$ cat src/rtl/clk_div_pkg.sv
// Shared constants and helpers for the integer clock divider.
package clk_div_pkg;
    localparam int RATIO_WIDTH_DEF = 3;
    localparam int LEN_W = 16;

    // Low-phase length for ratio n: the low phase takes the extra cycle on odd ratios.
    function automatic logic [LEN_W-1:0] low_len(input logic [LEN_W-1:0] n);
        return (n + LEN_W'(1)) >> 1;
    endfunction
endpackage

$ cat src/rtl/clk_div_if.sv
// Control and output bundle of the clock divider, plus counter observation signals.
interface clk_div_if
    import clk_div_pkg::*;
#(
    parameter int RATIO_WIDTH = RATIO_WIDTH_DEF
);
    logic                   i_clk_en;
    logic [RATIO_WIDTH-1:0] i_div_ratio;
    logic                   o_div_clk;
    logic [RATIO_WIDTH-1:0] dbg_cnt;
    logic                   dbg_wrap;

    // No handshake: i_clk_en / i_div_ratio are level controls sampled every ref edge;
    // o_div_clk is continuous. dbg_* mirror the period counter for checkers.
    modport master (
        output i_clk_en, i_div_ratio,
        input  o_div_clk, dbg_cnt, dbg_wrap
    );
    modport slave (
        input  i_clk_en, i_div_ratio,
        output o_div_clk, dbg_cnt, dbg_wrap
    );
endinterface

$ cat src/rtl/clk_div_counter.sv
// Period counter and ratio latch; the ratio only reloads at a period boundary while running.
module clk_div_counter
    import clk_div_pkg::*;
#(
    parameter int RATIO_WIDTH = RATIO_WIDTH_DEF
) (
    input  logic                   clk,
    input  logic                   rst,
    input  logic                   clk_en,
    input  logic [RATIO_WIDTH-1:0] div_ratio,
    output logic [RATIO_WIDTH-1:0] cnt,
    output logic [RATIO_WIDTH-1:0] ratio_q,
    output logic                   wrap
);
    logic [RATIO_WIDTH:0] cnt_x;
    logic [RATIO_WIDTH:0] ratio_x;
    logic                 ratio_ok;
    logic                 run;

    // One extra bit so the all-ones ratio compares without overflow.
    assign cnt_x    = {1'b0, cnt};
    assign ratio_x  = {1'b0, ratio_q};
    assign ratio_ok = ratio_x >= (RATIO_WIDTH+1)'(2);
    assign wrap     = run & clk_en & ratio_ok & (cnt_x == ratio_x - (RATIO_WIDTH+1)'(1));

    always_ff @(posedge clk) begin
        if (rst) begin
            cnt     <= '0;
            ratio_q <= '0;
            run     <= 1'b0;
        end else if (!clk_en || !ratio_ok) begin
            cnt     <= '0;
            ratio_q <= div_ratio;
            run     <= 1'b0;
        end else begin
            run <= 1'b1;
            if (wrap) begin
                cnt     <= '0;
                ratio_q <= div_ratio;
            end else begin
                cnt <= cnt + RATIO_WIDTH'(1);
            end
        end
    end
endmodule

$ cat src/rtl/clk_div.sv
// Programmable integer clock divider (ratio 2..2^W-1) with reference-clock bypass.
module clk_div
    import clk_div_pkg::*;
#(
    parameter int RATIO_WIDTH = RATIO_WIDTH_DEF
) (
    input  logic     i_ref_clk,
    input  logic     i_rst,
    clk_div_if.slave bus
);
    logic [RATIO_WIDTH-1:0] cnt;
    logic [RATIO_WIDTH-1:0] ratio_q;
    logic                   wrap;
    logic                   div_q;
    logic                   active;
    logic [RATIO_WIDTH:0]   lo_len;

    clk_div_counter #(.RATIO_WIDTH(RATIO_WIDTH)) u_counter (
        .clk       (i_ref_clk),
        .rst       (i_rst),
        .clk_en    (bus.i_clk_en),
        .div_ratio (bus.i_div_ratio),
        .cnt       (cnt),
        .ratio_q   (ratio_q),
        .wrap      (wrap)
    );

    assign lo_len = (RATIO_WIDTH+1)'(low_len(LEN_W'(ratio_q)));
    assign active = bus.i_clk_en & ({1'b0, ratio_q} >= (RATIO_WIDTH+1)'(2));

    // Count value 0 opens every period low; reaching the low-phase length turns it high.
    always_ff @(posedge i_ref_clk) begin
        if (i_rst || !active) begin
            div_q <= 1'b0;
        end else if (cnt == '0) begin
            div_q <= 1'b0;
        end else if ({1'b0, cnt} == lo_len) begin
            div_q <= 1'b1;
        end
    end

    assign bus.o_div_clk = active ? div_q : i_ref_clk;
    assign bus.dbg_cnt   = cnt;
    assign bus.dbg_wrap  = wrap;
endmodule

$ cat src/flat_wrapper.sv
// flat-port wrapper written by rule: the top's interface ports become plain ports
module clk_div_flat import clk_div_pkg::*;
#(
    parameter int RATIO_WIDTH = RATIO_WIDTH_DEF
)
  (i_ref_clk, i_rst, bus_i_clk_en, bus_i_div_ratio, bus_o_div_clk, bus_dbg_cnt, bus_dbg_wrap);
  clk_div_if #(.RATIO_WIDTH(RATIO_WIDTH)) bus_i ();
  input  logic i_ref_clk;
  input  logic i_rst;
  input wire logic [$bits(bus_i.i_clk_en)-1:0] bus_i_clk_en;
  input wire logic [$bits(bus_i.i_div_ratio)-1:0] bus_i_div_ratio;
  output wire logic [$bits(bus_i.o_div_clk)-1:0] bus_o_div_clk;
  output wire logic [$bits(bus_i.dbg_cnt)-1:0] bus_dbg_cnt;
  output wire logic [$bits(bus_i.dbg_wrap)-1:0] bus_dbg_wrap;
  assign bus_i.i_clk_en = bus_i_clk_en;
  assign bus_i.i_div_ratio = bus_i_div_ratio;
  assign bus_o_div_clk = bus_i.o_div_clk;
  assign bus_dbg_cnt = bus_i.dbg_cnt;
  assign bus_dbg_wrap = bus_i.dbg_wrap;
  clk_div #(.RATIO_WIDTH(RATIO_WIDTH)) u_core (.i_ref_clk(i_ref_clk), .i_rst(i_rst), .bus(bus_i));
endmodule
$ cat config.mk
export PLATFORM = asap7
export DESIGN_NAME = clk_div_flat
export DESIGN_NICKNAME = d
export VERILOG_FILES = /design/src/rtl/clk_div_pkg.sv /design/src/rtl/clk_div_if.sv /design/src/rtl/clk_div_counter.sv /design/src/rtl/clk_div.sv /design/src/flat_wrapper.sv
export SDC_FILE = /design/constraint.sdc
export NUM_CORES = 1
export LEC_CHECK = 0
export BUFFER_PORTS_ARGS = -buffer_cell BUFx2_ASAP7_75t_R
export CAP_MARGIN = 20
export CORE_MARGIN = 1
export CORE_UTILIZATION = 45
export CORNER = BC
export DETAILED_ROUTE_END_ITERATION = 16
export PLACE_DENSITY_LB_ADDON = 0.3
export REMOVE_ABC_BUFFERS = 1
export SLEW_MARGIN = 10
export SYNTH_ARGS = -nofsm -noshare
export SYNTH_HDL_FRONTEND = slang
export SYNTH_HIERARCHICAL = 1
export SYNTH_MINIMUM_KEEP_SIZE = 0
export SYNTH_SLANG_ARGS = --single-unit
$ cat constraint.sdc
# times in ps, capacitances in fF
create_clock -name i_ref_clk -period 227 [get_ports i_ref_clk]
set_input_delay 45.4 -clock i_ref_clk [delete_from_list [all_inputs] [get_ports i_ref_clk]]
set_output_delay 45.4 -clock i_ref_clk [all_outputs]
set_load 2 [all_outputs]
# Word level (Yosys, flattened, before mapping)

Cells that the tools add are included.

Magnitude comparators: 1
Add/sub/neg operators: 3
Shift operators: 0
Multiply operators: 0
Divide/modulo/power cells: 0
Equal/unequal tests: 2
Muxes and demuxes: 4
Bitwise operators: 4
Reductions and logical operators: 9

Operator list:

| cell                | count |
|---|---|
| $eq 3x4->1          | 2 |
| $mux 3              | 2 |
| $add 3x1->4 const B | 1 |
| $and 1x1->1         | 4 |
| $sub 3x1->4 const B | 1 |
| $add 3x1->3 const B | 1 |
| $ge 3x2->1 const B  | 1 |
| $logic_not 1->1     | 3 |
| $logic_not 3->1     | 1 |
| $reduce_or 3->1     | 1 |
| $logic_or 1x1->1    | 2 |
| $mux 1              | 2 |
| $reduce_bool 2->1   | 1 |
| $reduce_or 2->1     | 1 |

Output and inout port bits: 5
RAM bits: 0
Bits in latches: 0
Memories kept: 0
Register bits: 8
Memory bits (read-only): 0

# Longest topological paths before layout

Word-level depth: 5
Mapped depth: 5

# Hierarchy

The synthesis kept the hierarchy.

Modules (own cells, without submodules):

| module          | cells each | area an instance (µm²) | seq. area each (µm²) | instances |
|---|---|---|---|---|
| clk_div_counter | 44         | 5.949                  | 2.041                | 1 |
| clk_div         | 22         | 2.347                  | 0.292                | 1 |

==> results by group <==
Global routing
  – Grt M3 use: 9.07%
  – M4 Usage GRT: 5.15%
  – GRT busiest layer: M2
  – Largest net degree at the start of global routing: 7
  – M2 usage: under 10%
  – Total grt overflow: 0
  – Global-route usage over all layers: between 5 and 6%
  – First-pass GRT wire length: 257 µm
  – Vias in the first global route: between 600 and 700

Floorplan
  – Core Footprint: 17.3 µm²
  – Cell Rows: 15
  – Die Wd: 6.29 µm
  – IO Pins: 11
  – Initial Utilization: about half
  – Die Y-Extent: ~6.3 µm
  – Total die area: 39.6 µm²

Final layout
  – Design area: between 10 and 15 µm²
  – Area grow syn2layout: 31.6%
  – Diode count: 0
  – Final core utilization: a little over three fifths
  – Count of nets after finishing: 96
  – FILL cells: between 100 and 150
  – Share of layout cells above drive strength 1: a little over half

Logic synthesis
  – FF+latch count, synth: 8
  – Simple-Gate Fraction of Synth Area: 28.8%
  – Mapped Area: about 8.3 µm²
  – Gate Count Post-Synth: 66
  – Asr flop ratio synth: 0%
  – Area leader, netlist: DFFHQNx1
  – Post-synth cell types: 27
  – Compound-gate portion of the synthesized area: 24.1%
  – Largest family of logic cells by synthesized area: simple AND/OR/NAND/NOR gates
  – Synth warn: 34
  – Synth area leaders: DFFHQNx1, AOI211x1, INVx1, XOR2x2, OA21x2
  – Adder-Cell Fraction of Synth Area: 0%
  – Syn_area_per_cell: roughly 0.13 µm²
  – Sequential area share after synthesis: between 20 and 30%
  – Yosys top cell area share: around 28%
  – Xor and xnor area share after synthesis: roughly 10%
  – Synth Flop Type: DFFHQNx1

Timing
  – Max Clock Freq: 4240 MHz
  – Actual slew at the worst max-slew pin: between 50 and 60 ps
  – Final setup violation count: 1
  – Fin. max-slew vios: 0
  – Endpoints failing hold: 0
  – Worst relative slew slack: around four fifths
  – Min cycle time layout: between 200 and 250 ps
  – RSZ-0062 raised after global routing: yes
  – Setup ws final: -9.02 ps
  – Crit share post-route: 104%
  – Worst clock skew: 2.00 ps
  – Setup TNS: -9.02 ps

Min path
  – Worst Hold Class: input port to register

Routing
  – Drt total wl: roughly 140 µm
  – DR iter-0 viols: 23
  – Routed len/inst: ~1.2 µm
  – Drt drc: 0
  – Vias per cell: between 5 and 6
  – First-pass iteration count of the detailed router: 4
  – Antenna viol nets, final: 0
  – DR vias: slightly above 600

Worst setup path
  – CP arrival: about 190 ps
  – Worst R2R Setup Slack: 50 ps
  – Critical path fanouts, max: 5
  – Crit end category: output pin
  – Startpoint types: register
  – Worst path required time: 182 ps
  – CP Class: register to output pin

Place
  – Hpwl dp: ~100 µm
  – Placer Congestion: ~0.47
  – Setup WS pre-CTS: slightly below 30 ps
  – Area of placed instances: around 10 µm²
  – Number of port buffers: 10

CTS
  – Worst skew pair latency: just over 40 ps
  – Worst-path clk slew: approximately 12 ps
  – CTS Hold Bufs: 0
  – CTS tree: done

Pwr
  – PwrDens: between 15,000 and 20,000 mW/mm²
  – Peak VDD IR: around 3.8 mV
  – Leakage: between 6 and 7 nW

Outcome
  – Status: complete, but fails checks
  – Failing checks: setup timing

Run
  – MaxCap Viol Count: 0
what timing repair did:
item / CTS / global route
cloned: 0 / 0
gates resized for setup: 3 / 0
pin swaps: 6 / 0
setup endpoints to repair: 2 / 2
setup buffers: 5 / 0
synthesized netlist by cell type (2+ instances only):
cell / n
AND3x1: 3
OR2x2: 2
AND2x4: 2
NAND2x1: 3
AO21x1: 2
NOR2x1: 4
AOI211x1: 4
INVx1: 14
XOR2x2: 3
DFFHQNx1: 8
OA21x2: 4
OAI21x1: 2
layer usage:
layer,wire (µm),share of wire (%)
M2,52,36
M3,67,47
M4,15,10
M5,8,5.6
M6,0,0
M7,0,0
final cells by class:
cell class | count | area [µm²] | share of cell area (%)
Timing Repair Buffer | 16 | 1.28 | 11.7
Sequential cell | 8 | 2.36 | 21.6
Inverter | 15 | 0.671 | 6.14
Clock buffer | 7 | 0.510 | 4.67
Multi-Input combinational cell | 42 | 5.22 | 47.8
Tap cell | 30 | 0.875 | 8.01
placed cells by master, fill, tap and decap left out:
master and count:
NAND2x1 3, AND3x1 3, AND3x2 1, AND2x2 1, NOR2x2 1, OAI21x1 2
XNOR2x1 1, AO33x2 1, NOR3x2 1, BUFx3 8, OR4x1 1, DFFHQNx1 6
OA21x2 4, DFFHQNx2 2, AND4x1 1, OA211x2 1, INVx2 1, OR3x2 1
XOR2x1 1, OR2x2 2, AND4x2 1, INVx1 14, AOI211x1 4, AND2x4 2
AO21x1 2, OA31x2 1, BUFx2 15, NOR2x1 4, XOR2x2 3
worst paths after layout:
check / cells after the start / endpoint / startpoint
setup reg to reg: 6 / u_core/u_counter/cnt[1] / u_core/u_counter/ratio_q[1]
hold / removal: 2 / u_core/u_counter/ratio_q[2] / i_rst
setup / recovery: 5 / bus_dbg_wrap / u_core/u_counter/ratio_q[1]
hold reg to reg: 2 / u_core/div_q / u_core/div_q
power breakdown:
part / total [W] / internal (W) / switching [W]
Sequential: 0.0000608 / 0.0000572 / 0.00000356
Combinational: 0.0000406 / 0.0000207 / 0.0000199
Clock: 0.0000737 / 0.0000433 / 0.0000304
Total: 0.000175 / 0.000121 / 0.0000539
registers in the layout (all words and copies together) (netlist names):
signal                    cells
u_core/div_q                  1
u_core/u_counter/ratio_q      3
u_core/u_counter/run          1
u_core/u_counter/cnt          3
critical path: stages (launching register included):
cell      delay, ps
DFFHQNx2         50
XOR2x1           21
OR2x2            17
AND4x2           26
OA211x2          20
BUFx3            13
logic make-up after synthesis:
| logic type | count (synthesis) |
|---|---|
| compound gates | 15 |
| flops | 8 |
| buf+inv | 16 |
| simple gates | 22 |
| xor+xnor | 5 |
per-stage QoR:
| step | instances | hold slack (ps) | total power [W] |
|---|---|---|---|
| floorplan | 65 | 40.7 | 0.0000997 |
| global placement | 107 | 49.3 | 0.000113 |
| detailed placement | 107 | 49.6 | 0.000113 |
| CTS | 118 | 20.0 | 0.000176 |
| global route | 118 | 19.7 | 0.000182 |
| finish | 118 | 19.8 | 0.000175 |
(Power assumes the default switching activity.)
